`config.mk`:
```
export PLATFORM = asap7
export DESIGN_NAME = tl_uart_tx_adapter
export DESIGN_NICKNAME = d
export VERILOG_FILES = /design/src/rtl/tl_pkg.sv /design/src/rtl/uart_tx_fifo.sv /design/src/rtl/tl_uart_tx_adapter.sv
export SDC_FILE = /design/constraint.sdc
export NUM_CORES = 1
export LEC_CHECK = 0
export BUFFER_PORTS_ARGS = -buffer_cell BUFx2_ASAP7_75t_R
export CORE_AREA = 1.5 1.5 16.3 15
export CORNER = WC
export CTS_CLUSTER_DIAMETER = 30
export DETAILED_ROUTE_END_ITERATION = 12
export DIE_AREA = 0 0 17.8 16.5
export GPL_TIMING_DRIVEN = 0
export PLACE_DENSITY_LB_ADDON = 0.2
export SYNTH_ARGS = -nofsm -noshare
export SYNTH_HDL_FRONTEND = slang
export SYNTH_SLANG_ARGS = --single-unit
```
`constraint.sdc`:
```
# times in ps, capacitances in fF
create_clock -name clk -period 580 [get_ports clk]
set_input_delay 29 -clock clk [delete_from_list [all_inputs] [get_ports clk]]
set_output_delay 29 -clock clk [all_outputs]
set_load 5 [all_outputs]
```
`src/rtl/tl_pkg.sv`:
```
// Shared TileLink-UL opcodes, UART register offsets and TX FSM states.
package tl_pkg;

  localparam logic [2:0] TL_PUT_FULL        = 3'd0;
  localparam logic [2:0] TL_PUT_PARTIAL     = 3'd1;
  localparam logic [2:0] TL_GET             = 3'd4;

  localparam logic [2:0] TL_ACCESS_ACK      = 3'd0;
  localparam logic [2:0] TL_ACCESS_ACK_DATA = 3'd1;

  localparam logic [1:0] UART_TXDATA  = 2'd0;
  localparam logic [1:0] UART_STATUS  = 2'd1;
  localparam logic [1:0] UART_BAUDDIV = 2'd2;

  typedef enum logic [1:0] {
    IDLE,
    START,
    DATA,
    STOP
  } uart_tx_state_t;

endpackage

```
`src/rtl/uart_tx_fifo.sv`:
```
// Byte queue feeding the UART transmitter; show-ahead read port.
module uart_tx_fifo #(
  parameter int DEPTH = 4
) (
  input  logic       clk,
  input  logic       reset,
  input  logic       push,
  input  logic [7:0] din,
  input  logic       pop,
  output logic [7:0] dout,
  output logic       full,
  output logic       empty
);

  localparam int AW = $clog2(DEPTH);
  localparam logic [AW:0] CNT_FULL = (AW+1)'(DEPTH);

  logic [7:0]    mem [DEPTH];
  logic [AW-1:0] wr_ptr;
  logic [AW-1:0] rd_ptr;
  logic [AW:0]   count;
  logic          do_push;
  logic          do_pop;

  assign full    = (count == CNT_FULL);
  assign empty   = (count == '0);
  assign do_pop  = pop & ~empty;
  // A pop in the same cycle frees a slot for a push into a full queue.
  assign do_push = push & (~full | do_pop);
  assign dout    = mem[rd_ptr];

  always_ff @(posedge clk) begin
    if (do_push) mem[wr_ptr] <= din;
  end

  always_ff @(posedge clk or negedge reset) begin
    if (!reset) begin
      wr_ptr <= '0;
      rd_ptr <= '0;
      count  <= '0;
    end else begin
      if (do_push) wr_ptr <= wr_ptr + 1'b1;
      if (do_pop)  rd_ptr <= rd_ptr + 1'b1;
      unique case ({do_push, do_pop})
        2'b10:   count <= count + 1'b1;
        2'b01:   count <= count - 1'b1;
        default: count <= count;
      endcase
    end
  end

endmodule

```
`src/rtl/tl_uart_tx_adapter.sv`:
```
// TileLink-UL slave exposing an 8N1 UART transmitter with a byte FIFO.
module tl_uart_tx_adapter
  import tl_pkg::*;
#(
  parameter int FIFO_DEPTH   = 4,
  parameter int CLKS_PER_BIT = 16
) (
  input  logic        clk,
  input  logic        reset,
  input  logic        a_valid_i,
  input  logic [2:0]  a_opcode_i,
  input  logic [11:0] a_address_i,
  input  logic [31:0] a_data_i,
  input  logic [1:0]  a_size_i,
  input  logic [1:0]  a_mask_i,
  output logic        d_valid_o,
  output logic [2:0]  d_opcode_o,
  output logic [1:0]  d_size_o,
  output logic [31:0] d_data_o,
  output logic        tx_o,
  output logic        busy_o
);

  uart_tx_state_t state;
  logic [15:0] baud_div;
  logic [15:0] bit_cnt;
  logic [2:0]  bit_idx;
  logic [7:0]  shift;
  logic        tx_q;
  logic        overflow;

  logic [1:0]  reg_sel;
  logic        is_put;
  logic        is_get;
  logic        wr_txdata;
  logic        wr_status;
  logic        wr_baud;
  logic        fifo_pop;
  logic        fifo_full;
  logic        fifo_empty;
  logic [7:0]  fifo_dout;
  logic        frame_active;
  logic        overflow_set;
  logic [31:0] rdata;
  logic [15:0] baud_wr;

  logic unused_ok;
  assign unused_ok = ^{a_mask_i, a_address_i[11:4],
                       a_address_i[1:0], a_data_i[31:16]};

  assign reg_sel = a_address_i[3:2];

  always_comb begin
    is_put = 1'b0;
    is_get = 1'b0;
    unique case (1'b1)
      (a_opcode_i == TL_PUT_FULL),
      (a_opcode_i == TL_PUT_PARTIAL): is_put = 1'b1;
      (a_opcode_i == TL_GET):         is_get = 1'b1;
      default: ;
    endcase
  end

  assign wr_txdata = a_valid_i & is_put & (reg_sel == UART_TXDATA);
  assign wr_status = a_valid_i & is_put & (reg_sel == UART_STATUS);
  assign wr_baud   = a_valid_i & is_put & (reg_sel == UART_BAUDDIV);
  assign baud_wr   = (a_data_i[15:0] == 16'd0) ? 16'd1 : a_data_i[15:0];

  assign frame_active = (state != IDLE);
  assign fifo_pop     = (state == IDLE) & ~fifo_empty;
  assign overflow_set = wr_txdata & fifo_full & ~fifo_pop;

  assign tx_o   = tx_q;
  assign busy_o = frame_active | ~fifo_empty;

  uart_tx_fifo #(.DEPTH(FIFO_DEPTH)) u_fifo (
    .clk   (clk),
    .reset (reset),
    .push  (wr_txdata),
    .din   (a_data_i[7:0]),
    .pop   (fifo_pop),
    .dout  (fifo_dout),
    .full  (fifo_full),
    .empty (fifo_empty)
  );

  always_comb begin
    rdata = 32'd0;
    unique case (reg_sel)
      UART_STATUS:  rdata = {28'd0, overflow, fifo_empty,
                             fifo_full, frame_active};
      UART_BAUDDIV: rdata = {16'd0, baud_div};
      default:      rdata = 32'd0;
    endcase
  end

  always_ff @(posedge clk or negedge reset) begin
    if (!reset) begin
      d_valid_o  <= 1'b0;
      d_opcode_o <= TL_ACCESS_ACK;
      d_size_o   <= 2'd0;
      d_data_o   <= 32'd0;
    end else begin
      d_valid_o  <= a_valid_i;
      d_opcode_o <= is_get ? TL_ACCESS_ACK_DATA : TL_ACCESS_ACK;
      d_size_o   <= a_size_i;
      d_data_o   <= (a_valid_i & is_get) ? rdata : 32'd0;
    end
  end

  always_ff @(posedge clk or negedge reset) begin
    if (!reset) begin
      baud_div <= 16'(CLKS_PER_BIT);
      overflow <= 1'b0;
    end else begin
      if (wr_baud) baud_div <= baud_wr;
      // A fresh overflow outranks a clear in the same cycle.
      if (overflow_set)
        overflow <= 1'b1;
      else if (wr_status && a_data_i[3])
        overflow <= 1'b0;
    end
  end

  always_ff @(posedge clk or negedge reset) begin
    if (!reset) begin
      state   <= IDLE;
      tx_q    <= 1'b1;
      shift   <= 8'd0;
      bit_idx <= 3'd0;
      bit_cnt <= 16'd0;
    end else begin
      unique case (state)
        IDLE: begin
          tx_q <= 1'b1;
          if (fifo_pop) begin
            shift   <= fifo_dout;
            bit_cnt <= baud_div - 16'd1;
            tx_q    <= 1'b0;
            state   <= START;
          end
        end
        START: begin
          if (bit_cnt == 16'd0) begin
            bit_idx <= 3'd0;
            bit_cnt <= baud_div - 16'd1;
            tx_q    <= shift[0];
            state   <= DATA;
          end else begin
            bit_cnt <= bit_cnt - 16'd1;
          end
        end
        DATA: begin
          if (bit_cnt == 16'd0) begin
            bit_cnt <= baud_div - 16'd1;
            if (bit_idx == 3'd7) begin
              tx_q  <= 1'b1;
              state <= STOP;
            end else begin
              bit_idx <= bit_idx + 3'd1;
              tx_q    <= shift[bit_idx + 3'd1];
            end
          end else begin
            bit_cnt <= bit_cnt - 16'd1;
          end
        end
        STOP: begin
          if (bit_cnt == 16'd0)
            state <= IDLE;
          else
            bit_cnt <= bit_cnt - 16'd1;
        end
        default: state <= IDLE;
      endcase
    end
  end

endmodule

```
# Word level (Yosys, flattened, before mapping)
# Memories as Yosys holds them, arrays and structs flattened. A register that Yosys moved wholly into a read port is not among the register bits.
# Cells that the tools add are included.
# classes
addsub,7
order_cmp,1
n_eq_ne,18
mux,32
bitwise_logic,15
reduce_logical,20
# ops
op,count
2-to-1 mux 16 bit,4
one-hot mux 16 bit (3 select lines),1
logical NOT 16 bit,2
2-to-1 mux 32 bit,1
one-hot mux 16 bit (2 select lines),1
subtractor 16 x 1 -> 16 bit (second input constant),2
inequality test 2 bit (second input constant),7
2-to-1 mux 1 bit,12
one-hot mux 3 bit (2 select lines),2
bitwise AND 1 bit,10
2-to-1 mux 2 bit,5
== test 3 bit (second input constant),3
2-to-1 mux 3 bit,3
== test 2 bit (second input constant),4
one-hot mux 2 bit (4 select lines),1
nonzero test 2 bit,4
adder 3 x 1 -> 3 bit (second input constant),2
== test 2 x 1 -> 1 bit (second input constant),3
logical NOT 3 bit,2
AND reduction 5 bit,1
adder 2 x 1 -> 2 bit (second input constant),2
logical NOT 2 bit,2
less-than comparator 3 x 4 -> 1 bit (second input constant),1
AND reduction 2 bit,2
12 further kinds,16
# word_totals
reg_bits,82
ram_bits,32
in_bits,54
wordCells,107
mem_count,1
# memory_table
memory,words,word_bits,read_ports,rd_clocked_by_memory_dff,wr,line,text
u_fifo.mem,4,8,1,1,1,uart_tx_fifo.sv:18,logic [7:0] mem [DEPTH];

# Longest topological paths before layout
# Gate-level depths: netlist of run 1.
# logic_depth
depth_word,8
depth_mapped,8
mapped_depth_nobuf,6

# Hierarchy
# From an unflattened synthesis of run 1, not the netlist that was laid out.
# unflattened
hier_cells,644
hier_area_um2,87.582
# by_module_without_submodules
mod,instances,cells_each,area_per_inst_um2
tl_uart_tx_adapter,1,432,59.414
uart_tx_fifo,1,212,28.169

# Worst setup path before layout of run 1
# Ideal clock, no wire load.
# synth_path
path_type,flip-flop to flip-flop
startpoint,register bit_cnt[9]
endpoint,register bit_cnt[5]
arrival_ps,436.0
required_ps,543.8
path_slack_ps,107.9
path_stages_with_launch,8
period_less_slack_ps,472.1
cell_sequence,DFFASRHQNx1 > AND4x1 > AND4x2 > AO21x1 > BUFx3 > BUFx3 > OR4x1 > AND4x1
# synth_via
elab_chain_cells,3
word_cells_on_any_way,5
classes_between,1 x eq/ne; 2 x mux; 2 x reduce/logical
# synth_lines
element,line,text
"start, declared",tl_uart_tx_adapter.sv:26,logic [15:0] bit_cnt;
"start signal, assigned",tl_uart_tx_adapter.sv:138,bit_cnt <= baud_div - 16'd1;
"start signal, assigned",tl_uart_tx_adapter.sv:146,bit_cnt <= baud_div - 16'd1;
"start signal, assigned",tl_uart_tx_adapter.sv:150,bit_cnt <= bit_cnt - 16'd1;
logical NOT 16 bit *,"tl_uart_tx_adapter.sv:144, tl_uart_tx_adapter.sv:154, tl_uart_tx_adapter.sv:168",
2-to-1 mux 16 bit or inequality test 2 bit (tied branches),--,
one-hot mux 16 bit (3 select lines) or AND reduction 2 bit (tied branches),--,
# Every way passes the cells marked *; elsewhere a longest branch is shown, timed or not.
# A chain may end at the register's enable or synchronous reset.

# Final worst setup path of run 1
# layout_path
startpoint,register bit_cnt[9]
endpoint,register bit_cnt[1]
# Same word-level chain as after synthesis.

==> report_table.html, run 1 <==
<table>
<tr><th>Metric</th><th>Value</th></tr>
<tr><th colspan="2">Routing</th></tr>
<tr><td>Drt drc</td><td>0</td></tr>
<tr><td>Number of detailed-route iterations in the first pass</td><td>4</td></tr>
<tr><td>M3 wirelength from detailed routing</td><td>between 800 and 900 um</td></tr>
<tr><td>Antenna-violating nets left</td><td>0</td></tr>
<tr><td>Sum of routed wire segments on M2</td><td>around 740 um</td></tr>
<tr><td>Final wirelength</td><td>1790 um</td></tr>
<tr><td>Average wire per standard cell</td><td>~1.9 um</td></tr>
<tr><td>Starting DRC count in detailed routing</td><td>160</td></tr>
<tr><td>Wire length on M4</td><td>~180 um</td></tr>
<tr><td>Vias post-DR</td><td>around 6,000</td></tr>
<tr><td>Mean number of vias per cell</td><td>approximately 6.6</td></tr>
<tr><th colspan="2">Clock tree</th></tr>
<tr><td>Level count of the clock H-tree</td><td>3</td></tr>
<tr><td>Setup fix buffers added after clock tree synthesis</td><td>0</td></tr>
<tr><td>Cts hold-fix bufs</td><td>58</td></tr>
<tr><td>Clock tree from TritonCTS</td><td>done</td></tr>
<tr><td>Clock root buffer master</td><td>BUFx4</td></tr>
<tr><td>Clock transition at the registers of the reported paths</td><td>approximately 52 ps</td></tr>
<tr><td>Clock Sinks</td><td>approximately 110</td></tr>
<tr><td>CTS buffer count</td><td>9</td></tr>
<tr><td>Maximum root-to-sink buffer count</td><td>2</td></tr>
<tr><td>Later-pin clock latency in the skew report</td><td>104 ps</td></tr>
<tr><th colspan="2">Place</th></tr>
<tr><td>Instance count after placement with tap cells included</td><td>around 850</td></tr>
<tr><td>RePlAce Congestion</td><td>0.542</td></tr>
<tr><td>I/O Buffers</td><td>47</td></tr>
<tr><td>HPWL after DPL</td><td>1260 um</td></tr>
<tr><th colspan="2">Yosys</th></tr>
<tr><td>Share of synthesized cell area in and, or, nand and nor gates</td><td>between 20% and 30%</td></tr>
<tr><td>Cell area after synthesis</td><td>84.5 um^2</td></tr>
<tr><td>Dominant combinational cell family by area after synthesis</td><td>simple AND/OR/NAND/NOR gates</td></tr>
<tr><td>Ranking of synthesized cells by instance count</td><td>DFFASRHQNx1, INVx1, NAND2x1, OA21x2, BUFx2</td></tr>
<tr><td>Xor and xnor area share after synthesis</td><td>between 3 and 4%</td></tr>
<tr><td>Proportion of synthesized chip area in sequential cells</td><td>between 40 and 50%</td></tr>
<tr><td>Area fraction of the dominant cell type after synthesis</td><td>around 33%</td></tr>
<tr><td>Count of state elements after synthesis</td><td>106</td></tr>
<tr><td>Dominant cell type by area after synthesis</td><td>DFFASRHQNx1</td></tr>
<tr><td>Top-count cell post-synth</td><td>DFFASRHQNx1</td></tr>
<tr><td>Number of distinct library cell variants in the gate-level netlist after synthesis</td><td>38</td></tr>
<tr><td>Biggest area contributors in the synthesized netlist</td><td>DFFASRHQNx1, DFFHQNx1, NAND2x1</td></tr>
<tr><td>Complex-gate fraction of the synthesized area</td><td>around a fifth</td></tr>
<tr><td>Yosys warning total</td><td>1</td></tr>
<tr><td>Mapped Cells</td><td>614</td></tr>
<tr><td>Adder and majority cell fraction of the synthesized area</td><td>0%</td></tr>
<tr><td>Asr flop ratio synth</td><td>69.8%</td></tr>
<tr><td>Average footprint of a synthesized cell</td><td>0.138 um^2</td></tr>
<tr><td>Main flop type after synthesis</td><td>DFFASRHQNx1</td></tr>
<tr><th colspan="2">Setup path</th></tr>
<tr><td>Setup Crit Path Kind</td><td>reg2reg</td></tr>
<tr><td>Worst R2R Path Depth</td><td>6</td></tr>
<tr><td>Signal arrival time at the worst endpoint</td><td>between 600 and 700 ps</td></tr>
<tr><td>Worst setup SP type</td><td>register</td></tr>
<tr><td>Kind of end point of the critical path</td><td>register</td></tr>
<tr><td>Highest net fanout along the worst path</td><td>10</td></tr>
<tr><td>Required time at the worst-slack endpoint</td><td>around 660 ps</td></tr>
<tr><th colspan="2">Timing</th></tr>
<tr><td>Period utilisation layout</td><td>between 90% and 100%</td></tr>
<tr><td>Final-report max-slew violation count</td><td>0</td></tr>
<tr><td>Final-layout worst hold slack</td><td>approximately 5.7 ps</td></tr>
<tr><td>Shortest clock period the worst path allows after layout</td><td>531 ps</td></tr>
<tr><td>Fmax</td><td>between 1500 and 2000 MHz</td></tr>
<tr><td>Post-route setup TNS</td><td>0 ps</td></tr>
<tr><td>Number of setup violations in the final report</td><td>0</td></tr>
<tr><td>Number of endpoints with negative hold slack in the final report</td><td>0</td></tr>
<tr><td>Max Clock Skew</td><td>10.6 ps</td></tr>
<tr><td>Max-Slew Margin vs Limit</td><td>~64%</td></tr>
<tr><td>RSZ-0062 raised after global routing</td><td>false</td></tr>
<tr><td>Worst-margin pin slew</td><td>about 110 ps</td></tr>
<tr><th colspan="2">Min path</th></tr>
<tr><td>Hold Path Stages</td><td>5</td></tr>
<tr><td>Class of the worst hold path</td><td>in2reg</td></tr>
<tr><th colspan="2">Cells and area</th></tr>
<tr><td>Final Instance Count excl. Fillers</td><td>930</td></tr>
<tr><td>Total inserted antenna cells</td><td>0</td></tr>
<tr><td>Area growth, synth to finish</td><td>21.1%</td></tr>
<tr><td>Share of post-route cells with drive strength above 1</td><td>approximately two fifths</td></tr>
<tr><td>Utilization of the core after routing</td><td>a little over half</td></tr>
<tr><td>Final Net Count</td><td>881</td></tr>
<tr><th colspan="2">Global route</th></tr>
<tr><td>Vias in the first global route</td><td>5,543</td></tr>
<tr><td>Wire length of the first global-routing pass</td><td>between 2000 and 3000 um</td></tr>
<tr><td>Combined global-route utilization of all metal layers</td><td>under 10%</td></tr>
<tr><td>Overflow left after global routing</td><td>0</td></tr>
<tr><td>Largest net degree at the start of global routing</td><td>39</td></tr>
<tr><th colspan="2">Die</th></tr>
<tr><td>Starting Density</td><td>between 40% and 50%</td></tr>
<tr><td>Number of I/O pins</td><td>94</td></tr>
<tr><td>Die area</td><td>294 um^2</td></tr>
<tr><td>Floorplan row count</td><td>just under 50</td></tr>
<tr><td>Height of the die</td><td>roughly 17 um</td></tr>
<tr><td>Die Span X</td><td>roughly 18 um</td></tr>
<tr><td>Core region area</td><td>roughly 200 um^2</td></tr>
<tr><th colspan="2">Power</th></tr>
<tr><td>Cell-internal power</td><td>between 300 and 400 uW</td></tr>
<tr><td>Switching part of the total power</td><td>33.3%</td></tr>
<tr><td>Clk network pwr share</td><td>21.3%</td></tr>
<tr><td>Static power due to leakage</td><td>1170 nW</td></tr>
<tr><td>Worst IR Drop VDD</td><td>approximately 2000 uV</td></tr>
<tr><td>Part of the power in combinational logic</td><td>between 20% and 30%</td></tr>
<tr><td>Switching pwr</td><td>about 160 uW</td></tr>
<tr><td>Power density over the cells</td><td>around 4600 nW/um^2</td></tr>
<tr><td>Sequential Power Share</td><td>49.7%</td></tr>
<tr><th colspan="2">Job</th></tr>
<tr><td>Number of max-cap violations</td><td>0</td></tr>
<tr><th colspan="2">Run status</th></tr>
<tr><td>Outcome</td><td>complete, no violations</td></tr>
</table>
## per-stage QoR
| stage | total power, mW | setup slack (ps) | instance area [um^2] |
|---|---|---|---|
| after CTS | 0.470 | 52.3 | 102 |
| after detailed placement | 0.368 | 61.6 | 95.4 |
| after global routing | 0.486 | 28.9 | 102 |
| after global placement | 0.365 | 65.9 | 94.7 |
| after floorplan | 0.347 | 108 | 88.4 |
| final | 0.469 | 49.3 | 102 |
## state kept, by name, indices dropped and copies added, names as in the netlist
signal and flops:
u_fifo.mem 32, u_fifo.rd_ptr 2, state 2, d_opcode_o 1
u_fifo.count 3, baud_div 16, d_valid_o 1, shift 8
d_data_o 16, d_size_o 2, tx_o 1, u_fifo.wr_ptr 2
bit_idx 3, bit_cnt 16, overflow 1
## power groups by stage
stage / clock, mW / combinational, mW / sequential [mW]
5_1_grt: 0.107 / 0.143 / 0.236
2_1_floorplan: 0 / 0.114 / 0.234
6_report: 0.100 / 0.136 / 0.233
3_3_place_gp: 0 / 0.126 / 0.239
3_5_place_dp: 0 / 0.129 / 0.239
4_1_cts: 0.101 / 0.135 / 0.233
## per-layer routing
layer  GRT usage (%)  up-vias  part of all wire, %
M7                 0        -                    0
M6                 0        0                    0
M5              1.33        2                  2.7
M4              2.65       41                   10
M3              14.2      342                   46
M2              18.2     3391                   41
M1                 -     2386                    -
## final cells by class
| type | instances | area (um^2) |
|---|---|---|
| Tap cell | 98 | 2.86 |
| Multi-Input combinational cell | 375 | 39.2 |
| Tie cell | 92 | 4.02 |
| Inverter | 72 | 3.15 |
| Buffer | 59 | 4.68 |
| Sequential cell | 106 | 37.4 |
| Timing Repair Buffer | 112 | 8.76 |
| Clock inverter | 7 | 1.36 |
| Clock buffer | 9 | 0.919 |
| Fill cell | 993 | 92.7 |
## worst paths after layout
| path | start | to | slack [ps] |
|---|---|---|---|
| max | bit_cnt[9] | bit_cnt[1] | 49 |
| min | a_address_i[3] | d_data_o[3] | 6 |
| max reg2reg | bit_cnt[9] | bit_cnt[1] | 49 |
| min reg2reg | bit_cnt[12] | bit_cnt[12] | 81 |
| max in group asynchronous | reset | tx_o | 489 |
| min in group asynchronous | reset | shift[6] | 14 |
## cells by family (layout without fill, tap and decap cells)
family | Yosys count | in the layout
compound gates | 142 | 142
xor+xnor | 19 | 19
buf+inv | 131 | 259
flops | 106 | 106
other cells | 2 | 92
simple gates | 214 | 214
## layout by cell type, fill, tap and decap left out, types with 3 or more instances in the layout
cell / synthesis / final
OR4x1: 17 / 17
BUFx3: 6 / 6
AO21x1: 23 / 23
AOI21x1: 13 / 13
NAND3x1: 4 / 4
OR3x1: 17 / 17
BUFx6f: 4 / 5
INVx1: 72 / 72
BUFx4: 0 / 10
BUFx2: 49 / 157
DFFHQNx1: 32 / 32
DFFASRHQNx1: 74 / 74
AOI211x1: 4 / 4
AND4x1: 16 / 16
TIELOx1: 1 / 18
OA211x2: 26 / 26
AND3x1: 21 / 21
OR2x2: 6 / 6
AND5x1: 5 / 5
OA22x2: 4 / 4
TIEHIx1: 1 / 74
NOR2x1: 23 / 23
AO22x1: 3 / 3
NAND2x1: 68 / 68
OAI21x1: 5 / 5
INVx6: 0 / 4
AND2x2: 28 / 28
OAI22x1: 4 / 4
XNOR2x2: 17 / 17
OR5x1: 5 / 5
OA21x2: 53 / 53
## critical path: stages, from the launching register on
cell         delay [ps]
DFFASRHQNx1         122
AND4x1               91
AND5x2               91
OA22x2               59
BUFx2                55
OA211x2              52
AO221x1              30
Note: power is estimated with default switching activity, not from simulation.
==> run 2, diff against run 1 <==
RECOVER_POWER = 100   (was unset)
==> report_table.html, run 2 (synthesis results as in run 1) <==
<table>
<tr><th>Metric</th><th>Value</th></tr>
<tr><th colspan="2">Place</th></tr>
<tr><td>Area after detailed placement</td><td>95.4 um^2 (unchanged)</td></tr>
<tr><td>Instance count after placement with tap cells included</td><td>851 (unchanged)</td></tr>
<tr><td>HPWL after DPL</td><td>1260 um (unchanged)</td></tr>
<tr><td>I/O Buffers</td><td>47 (unchanged)</td></tr>
<tr><td>RePlAce Congestion</td><td>0.542 (unchanged)</td></tr>
<tr><th colspan="2">Die</th></tr>
<tr><td>Starting Density</td><td>43.3% (unchanged)</td></tr>
<tr><td>Height of the die</td><td>16.5 um (unchanged)</td></tr>
<tr><td>Die Span X</td><td>17.8 um (unchanged)</td></tr>
<tr><td>Floorplan row count</td><td>49 (unchanged)</td></tr>
<tr><td>Die area</td><td>294 um^2 (unchanged)</td></tr>
<tr><td>Number of I/O pins</td><td>94 (unchanged)</td></tr>
<tr><td>Core region area</td><td>195 um^2 (unchanged)</td></tr>
<tr><th colspan="2">Routing</th></tr>
<tr><td>Vias post-DR</td><td>6,154 (-0.13%)</td></tr>
<tr><td>Sum of routed wire segments on M2</td><td>732 um (-0.54%)</td></tr>
<tr><td>Average wire per standard cell</td><td>1.93 um (+0.11%)</td></tr>
<tr><td>Final wirelength</td><td>1790 um (+0.11%)</td></tr>
<tr><td>Drt drc</td><td>0 (unchanged)</td></tr>
<tr><td>Mean number of vias per cell</td><td>6.62 (-0.13%)</td></tr>
<tr><td>Wire length on M4</td><td>182 um (-0.55%)</td></tr>
<tr><td>Starting DRC count in detailed routing</td><td>132 (-18%)</td></tr>
<tr><td>Antenna-violating nets left</td><td>0 (unchanged)</td></tr>
<tr><td>Number of detailed-route iterations in the first pass</td><td>4 (unchanged)</td></tr>
<tr><td>M3 wirelength from detailed routing</td><td>833 um (+1.3%)</td></tr>
<tr><th colspan="2">Timing</th></tr>
<tr><td>Worst-margin pin slew</td><td>260 ps (+147 ps)</td></tr>
<tr><td>Period utilisation layout</td><td>93.0% (+1.5 points)</td></tr>
<tr><td>Number of setup violations in the final report</td><td>0 (unchanged)</td></tr>
<tr><td>Final-report max-slew violation count</td><td>0 (unchanged)</td></tr>
<tr><td>Fmax</td><td>1850 MHz (-1.6%)</td></tr>
<tr><td>RSZ-0062 raised after global routing</td><td>false</td></tr>
<tr><td>Post-route setup TNS</td><td>0 ps (unchanged)</td></tr>
<tr><td>Shortest clock period the worst path allows after layout</td><td>540 ps (+8.84 ps)</td></tr>
<tr><td>Number of endpoints with negative hold slack in the final report</td><td>0 (unchanged)</td></tr>
<tr><td>Max-Slew Margin vs Limit</td><td>18.6% (-46 points)</td></tr>
<tr><td>Max Clock Skew</td><td>10.6 ps (+0.00660 ps)</td></tr>
<tr><th colspan="2">Setup path</th></tr>
<tr><td>Slowest CP cell</td><td>DFFASRHQNx1</td></tr>
<tr><td>Setup Crit Path Kind</td><td>reg2reg</td></tr>
<tr><td>Worst path bufs/invs</td><td>3 (+2)</td></tr>
<tr><td>Kind of end point of the critical path</td><td>register</td></tr>
<tr><td>Highest net fanout along the worst path</td><td>10 (unchanged)</td></tr>
<tr><td>Required time at the worst-slack endpoint</td><td>662 ps (+7 ps)</td></tr>
<tr><td>Most used cell along the critical path</td><td>BUFx2</td></tr>
<tr><td>Delay of the slowest cell on the worst path</td><td>108 ps (-14 ps)</td></tr>
<tr><td>Worst path top cell family by delay</td><td>simple AND/OR/NAND/NOR gates</td></tr>
<tr><td>Worst setup SP type</td><td>register</td></tr>
<tr><td>Signal arrival time at the worst endpoint</td><td>622 ps (+16 ps)</td></tr>
<tr><td>List of cells traversed by the critical path</td><td>BUFx2 -&gt; NAND2x1 -&gt; AND3x1 -&gt; OR4x1 -&gt; BUFx2 -&gt; BUFx2 -&gt; NAND2x1 -&gt; OA21x2</td></tr>
<tr><th colspan="2">Min path</th></tr>
<tr><td>Class of the worst hold path</td><td>in2reg</td></tr>
<tr><th colspan="2">Cells and area</th></tr>
<tr><td>Max reg flops</td><td>32 (unchanged)</td></tr>
<tr><td>Most frequent standard cell in the layout excluding fill and tap cells</td><td>BUFx2</td></tr>
<tr><td>Finished layout cell area</td><td>102 um^2 (-0.71%)</td></tr>
<tr><td>Highest-count cells in the layout ignoring fill and taps</td><td>BUFx2, DFFASRHQNx1, TIEHIx1</td></tr>
<tr><td>Share of post-route cells with drive strength above 1</td><td>39.4% (-0.12 points)</td></tr>
<tr><td>Total inserted antenna cells</td><td>0 (unchanged)</td></tr>
<tr><td>Final Instance Count excl. Fillers</td><td>930 (unchanged)</td></tr>
<tr><td>Register bank with the most flops</td><td>u_fifo.mem</td></tr>
<tr><td>Final Net Count</td><td>881 (unchanged)</td></tr>
<tr><td>Area growth, synth to finish</td><td>20.2%</td></tr>
<tr><td>Utilization of the core after routing</td><td>52.1% (-0.37 points)</td></tr>
<tr><th colspan="2">Clock tree</th></tr>
<tr><td>Clock root buffer master</td><td>BUFx4</td></tr>
<tr><td>CTS buffer count</td><td>9 (unchanged)</td></tr>
<tr><td>Clock Sinks</td><td>106 (unchanged)</td></tr>
<tr><td>Cts hold-fix bufs</td><td>58 (unchanged)</td></tr>
<tr><td>Later-pin clock latency in the skew report</td><td>104 ps (about the same)</td></tr>
<tr><td>Level count of the clock H-tree</td><td>3 (unchanged)</td></tr>
<tr><td>Clock tree from TritonCTS</td><td>done</td></tr>
<tr><td>Setup fix buffers added after clock tree synthesis</td><td>0 (unchanged)</td></tr>
<tr><td>Maximum root-to-sink buffer count</td><td>2 (unchanged)</td></tr>
<tr><td>Clock transition at the registers of the reported paths</td><td>53 ps (about the same)</td></tr>
<tr><th colspan="2">Job</th></tr>
<tr><td>Number of max-cap violations</td><td>0 (unchanged)</td></tr>
<tr><th colspan="2">Global route</th></tr>
<tr><td>Largest net degree at the start of global routing</td><td>39 (unchanged)</td></tr>
<tr><td>Wire length of the first global-routing pass</td><td>2830 um (unchanged)</td></tr>
<tr><td>Combined global-route utilization of all metal layers</td><td>7.46% (unchanged)</td></tr>
<tr><td>Overflow left after global routing</td><td>0 (unchanged)</td></tr>
<tr><td>Vias in the first global route</td><td>5,543 (unchanged)</td></tr>
<tr><th colspan="2">Power</th></tr>
<tr><td>Worst IR Drop VDD</td><td>1980 uV (about the same)</td></tr>
<tr><td>Static power due to leakage</td><td>1150 nW (-1.9%)</td></tr>
<tr><td>Post-layout total power</td><td>469 uW (-0.15%)</td></tr>
<tr><td>Power density over the cells</td><td>4610 nW/um^2 (+0.56%)</td></tr>
<tr><th colspan="2">Run status</th></tr>
<tr><td>Outcome</td><td>complete, no violations</td></tr>
</table>
run 2: final timing paths:
kind / endpoint / slack [ps] / depth (start not counted) / startpoint
worst min-delay path: d_data_o[3] / 5 / 5 / a_address_i[3]
min in group asynchronous: shift[3] / 74 / 5 / reset
worst min register to register: bit_cnt[12] / 81 / 1 / bit_cnt[12]
worst max-delay path: u_fifo.mem[1][6] / 40 / 8 / state[0]
max in group asynchronous: baud_div[4] / 378 / 5 / reset
worst max register to register: u_fifo.mem[1][6] / 40 / 8 / state[0]
run 2: metal layers:
layer	GRT usage (%)	up-vias
M4	2.65	41
M7	0	-
M6	0	0
M2	18.2	3380
M5	1.33	2
M3	14.2	345
M1	-	2386
run 2: through the flow:
step	hold WS (ps)	setup WS (ps)
after floorplan	-13.8	108
after global routing	0.0895	15.8
after detailed placement	36.1	61.6
after global placement	35.9	65.9
final	5.30	40.4
after CTS	2.63	52.3
run 2: final cells by class:
class / count / area [um^2]
tie: 92 / 4.02
timing repair buffer: 112 / 8.22
multi-input combinational: 375 / 39.2
inverter: 72 / 3.15
tap: 98 / 2.86
clock inverter: 7 / 1.36
buffer: 59 / 4.51
fill: 999 / 93.4
clock buffer: 9 / 0.919
sequential: 106 / 37.4
run 2: worst min-delay path, stage by stage:
cell and delay [ps]:
BUFx2 23, INVx1 16, NAND2x1 26, OA22x2 32, NOR2x1 13
run 2: where the power goes:
group          leakage (nW)  internal [mW]  total (mW)  switching, mW
sequential              289          0.200       0.234         0.0338
clock                  33.1         0.0318       0.100         0.0685
combinational           823         0.0797       0.135         0.0543
total                  1150          0.311       0.469          0.157
==> run 3, diff against run 2 <==
CORE_AREA = 1.5 1.5 16.4 15.1   (was 1.5 1.5 16.3 15)
DIE_AREA = 0 0 17.9 16.6   (was 0 0 17.8 16.5)
SYNTH_HIERARCHICAL = 1   (was unset)
SYNTH_MINIMUM_KEEP_SIZE = 0   (was unset)
==> report_table.html, run 3 <==
<table>
<tr><th>Metric</th><th>Value</th></tr>
<tr><th colspan="2">Routing</th></tr>
<tr><td>Vias post-DR</td><td>6,282 (+2.1%)</td></tr>
<tr><td>Number of detailed-route iterations in the first pass</td><td>4 (unchanged)</td></tr>
<tr><td>Average wire per standard cell</td><td>1.96 um (+1.5%)</td></tr>
<tr><td>Starting DRC count in detailed routing</td><td>99 (-25%)</td></tr>
<tr><td>Wire length on M4</td><td>157 um (-14%)</td></tr>
<tr><td>Drt drc</td><td>0 (unchanged)</td></tr>
<tr><td>Sum of routed wire segments on M2</td><td>767 um (+4.8%)</td></tr>
<tr><td>Antenna-violating nets left</td><td>0 (unchanged)</td></tr>
<tr><td>Mean number of vias per cell</td><td>6.58 (-0.49%)</td></tr>
<tr><td>M3 wirelength from detailed routing</td><td>899 um (+7.9%)</td></tr>
<tr><td>Final wirelength</td><td>1870 um (+4.1%)</td></tr>
<tr><th colspan="2">Job</th></tr>
<tr><td>Number of max-cap violations</td><td>0 (unchanged)</td></tr>
<tr><th colspan="2">Setup path</th></tr>
<tr><td>Required time at the worst-slack endpoint</td><td>654 ps (-8 ps)</td></tr>
<tr><td>Worst setup SP type</td><td>register</td></tr>
<tr><td>Kind of end point of the critical path</td><td>register</td></tr>
<tr><td>Highest net fanout along the worst path</td><td>10 (unchanged)</td></tr>
<tr><td>Signal arrival time at the worst endpoint</td><td>633 ps (+11 ps)</td></tr>
<tr><td>Setup Crit Path Kind</td><td>reg2reg</td></tr>
<tr><th colspan="2">Yosys</th></tr>
<tr><td>Proportion of synthesized chip area in sequential cells</td><td>42.7% (-1.6 points)</td></tr>
<tr><td>Top-count cell post-synth</td><td>INVx1</td></tr>
<tr><td>Main flop type after synthesis</td><td>DFFASRHQNx1</td></tr>
<tr><td>Area fraction of the dominant cell type after synthesis</td><td>32.0% (-1.2 points)</td></tr>
<tr><td>Asr flop ratio synth</td><td>69.8% (unchanged)</td></tr>
<tr><td>Count of state elements after synthesis</td><td>106 (unchanged)</td></tr>
<tr><td>Biggest area contributors in the synthesized netlist</td><td>DFFASRHQNx1, DFFHQNx1, NAND2x1</td></tr>
<tr><td>Number of distinct library cell variants in the gate-level netlist after synthesis</td><td>46 (+21%)</td></tr>
<tr><td>Cell area after synthesis</td><td>87.6 um^2 (+3.6%)</td></tr>
<tr><td>Yosys warning total</td><td>33 (+32)</td></tr>
<tr><td>Ranking of synthesized cells by instance count</td><td>INVx1, DFFASRHQNx1, NAND2x1, OA21x2, BUFx2</td></tr>
<tr><td>Average footprint of a synthesized cell</td><td>0.136 um^2 (-1.2%)</td></tr>
<tr><td>Dominant cell type by area after synthesis</td><td>DFFASRHQNx1</td></tr>
<tr><td>Mapped Cells</td><td>644 (+4.9%)</td></tr>
<tr><th colspan="2">Cells and area</th></tr>
<tr><td>Finished layout cell area</td><td>104 um^2 (+2.8%)</td></tr>
<tr><td>Final Net Count</td><td>905 (+2.7%)</td></tr>
<tr><td>Highest-count cells in the layout ignoring fill and taps</td><td>BUFx2, INVx1, DFFASRHQNx1, TIEHIx1, NAND2x1</td></tr>
<tr><td>Most frequent standard cell in the layout excluding fill and tap cells</td><td>BUFx2</td></tr>
<tr><td>Area growth, synth to finish</td><td>19.3%</td></tr>
<tr><td>Register bank with the most flops</td><td>u_fifo/mem</td></tr>
<tr><td>Total inserted antenna cells</td><td>0 (unchanged)</td></tr>
<tr><td>Share of post-route cells with drive strength above 1</td><td>38.7% (-0.75 points)</td></tr>
<tr><td>Max reg flops</td><td>32 (unchanged)</td></tr>
<tr><th colspan="2">Run status</th></tr>
<tr><td>Outcome</td><td>complete, no violations</td></tr>
<tr><th colspan="2">Global route</th></tr>
<tr><td>Vias in the first global route</td><td>5,782 (+4.3%)</td></tr>
<tr><td>Largest net degree at the start of global routing</td><td>28 (-28%)</td></tr>
<tr><td>Overflow left after global routing</td><td>0 (unchanged)</td></tr>
<tr><td>Wire length of the first global-routing pass</td><td>2970 um (+4.9%)</td></tr>
<tr><td>Combined global-route utilization of all metal layers</td><td>7.59% (+0.13 points)</td></tr>
<tr><th colspan="2">Place</th></tr>
<tr><td>HPWL after DPL</td><td>1350 um (+6.7%)</td></tr>
<tr><td>Area after detailed placement</td><td>98.7 um^2 (+3.4%)</td></tr>
<tr><td>I/O Buffers</td><td>47 (unchanged)</td></tr>
<tr><td>RePlAce Congestion</td><td>0.582 (+7.4%)</td></tr>
<tr><th colspan="2">Die</th></tr>
<tr><td>Floorplan row count</td><td>49 (unchanged)</td></tr>
<tr><td>Core region area</td><td>196 um^2 (+0.73%)</td></tr>
<tr><td>Die area</td><td>297 um^2 (+1.2%)</td></tr>
<tr><td>Die Span X</td><td>17.9 um (+0.56%)</td></tr>
<tr><td>Height of the die</td><td>16.6 um (+0.61%)</td></tr>
<tr><td>Number of I/O pins</td><td>94 (unchanged)</td></tr>
<tr><td>Starting Density</td><td>44.6% (+1.3 points)</td></tr>
<tr><th colspan="2">Timing</th></tr>
<tr><td>Shortest clock period the worst path allows after layout</td><td>558 ps (+18.9 ps)</td></tr>
<tr><td>Max Clock Skew</td><td>9.68 ps (-0.957 ps)</td></tr>
<tr><td>Post-route setup TNS</td><td>0 ps (unchanged)</td></tr>
<tr><td>Max-Slew Margin vs Limit</td><td>41.9% (+23 points)</td></tr>
<tr><td>Fmax</td><td>1790 MHz (-3.4%)</td></tr>
<tr><td>Final-report max-slew violation count</td><td>0 (unchanged)</td></tr>
<tr><td>Worst-margin pin slew</td><td>186 ps (-74.6 ps)</td></tr>
<tr><td>Period utilisation layout</td><td>96.3% (+3.3 points)</td></tr>
<tr><td>Number of setup violations in the final report</td><td>0 (unchanged)</td></tr>
<tr><td>Number of endpoints with negative hold slack in the final report</td><td>0 (unchanged)</td></tr>
<tr><td>RSZ-0062 raised after global routing</td><td>false</td></tr>
<tr><th colspan="2">Clock tree</th></tr>
<tr><td>Maximum root-to-sink buffer count</td><td>2 (unchanged)</td></tr>
<tr><td>Level count of the clock H-tree</td><td>3 (unchanged)</td></tr>
<tr><td>Later-pin clock latency in the skew report</td><td>103 ps (-2 ps)</td></tr>
<tr><td>Clock root buffer master</td><td>BUFx4</td></tr>
<tr><td>CTS buffer count</td><td>9 (unchanged)</td></tr>
<tr><td>Clock Sinks</td><td>106 (unchanged)</td></tr>
<tr><td>Clock transition at the registers of the reported paths</td><td>52 ps (about the same)</td></tr>
<tr><td>Clock tree from TritonCTS</td><td>done</td></tr>
<tr><th colspan="2">Power</th></tr>
<tr><td>Power density over the cells</td><td>4660 nW/um^2 (+1.1%)</td></tr>
<tr><td>Worst IR Drop VDD</td><td>1780 uV (-9.9%)</td></tr>
<tr><td>Static power due to leakage</td><td>1200 nW (+5.2%)</td></tr>
<tr><th colspan="2">Min path</th></tr>
<tr><td>Class of the worst hold path</td><td>in2reg</td></tr>
</table>
==> run 3: cell count changes in the layout (fill, tap and decap cells not counted), moves of 8 or more <==
cell | previous run | this run
AO21x1 | 23 | 39
AND2x2 | 28 | 17
AO21x2 | 0 | 8
AND3x1 | 21 | 33
OR4x1 | 17 | 6
==> run 3: metal layers <==
layer | share of wire [%] | GRT usage [%]
M5 | 2.3 | 1.73
M6 | 0 | 0
M3 | 48 | 15.0
M2 | 41 | 18.1
M4 | 8.4 | 2.05
M7 | 0 | 0
==> run 3: layout make-up <==
type                            instances  area, um^2
Buffer                                 64        4.96
Clock buffer                           11        1.44
Clock inverter                          5        1.02
Fill cell                            1025        92.0
Inverter                               78        3.41
Multi-Input combinational cell        392        41.2
Sequential cell                       106        37.4
Tap cell                               98        2.86
Tie cell                               92        4.02
Timing Repair Buffer                  108        8.12
==> run 3: power by group <==
part / internal [mW] / leakage [nW] / total, mW / switching [mW]
Sequential: 0.198 / 284 / 0.228 / 0.0304
Combinational: 0.0839 / 883 / 0.152 / 0.0676
Clock: 0.0436 / 37.7 / 0.106 / 0.0628
Total: 0.325 / 1200 / 0.487 / 0.161
==> run 3: critical path: stages, from the launching register on <==
cell	delay [ps]
DFFASRHQNx1	88
BUFx2	48
AND4x1	82
AND5x1	97
OR2x2	55
BUFx2	61
AO21x1	37
AO32x1	36
BUFx2	26
==> run 3: what timing repair did <==
action,in CTS,in global routing
endpoints found under the hold margin,110,1
setup buffers,3,0
endpoints found under the setup margin,34,0
gates resized for setup,1,0
hold buffers,54,1
==> run 3: worst paths after layout <==
kind	startpoint	to	slack, ps	depth (start not counted)
worst min-delay path	a_opcode_i[1]	d_opcode_o[0]	8	5
worst max-delay path	bit_cnt[1]	bit_cnt[15]	22	8
worst min register to register	tx_o	tx_o	87	1
max in group asynchronous	reset	baud_div[4]	319	6
min in group asynchronous	reset	bit_cnt[10]	44	5
worst max register to register	bit_cnt[1]	bit_cnt[15]	22	8
==> run 3: through the flow <==
step	power (mW)	utilization [%]	setup WS [ps]	cells	hold WS, ps
floorplan	0.357	-	1.49	733	-13.8
global placement	0.378	49.8	-73.8	878	35.9
detailed placement	0.381	50.2	-81.1	881	35.9
CTS	0.490	53.6	22.3	953	1.73
global route	0.504	53.2	0.723	954	2.29
finish	0.487	53.2	21.5	954	8.23
==> run 3: cells by family (layout without fill, tap and decap cells) <==
kind of cell | Yosys count | in the layout | share of synthesized area, %
xor+xnor | 19 | 19 | 3.48
buf+inv | 143 | 266 | 9.84
compound gates | 167 | 167 | 21.6
simple gates | 206 | 206 | 22.2
other cells | 3 | 92 | 0.150
flops | 106 | 106 | 42.7
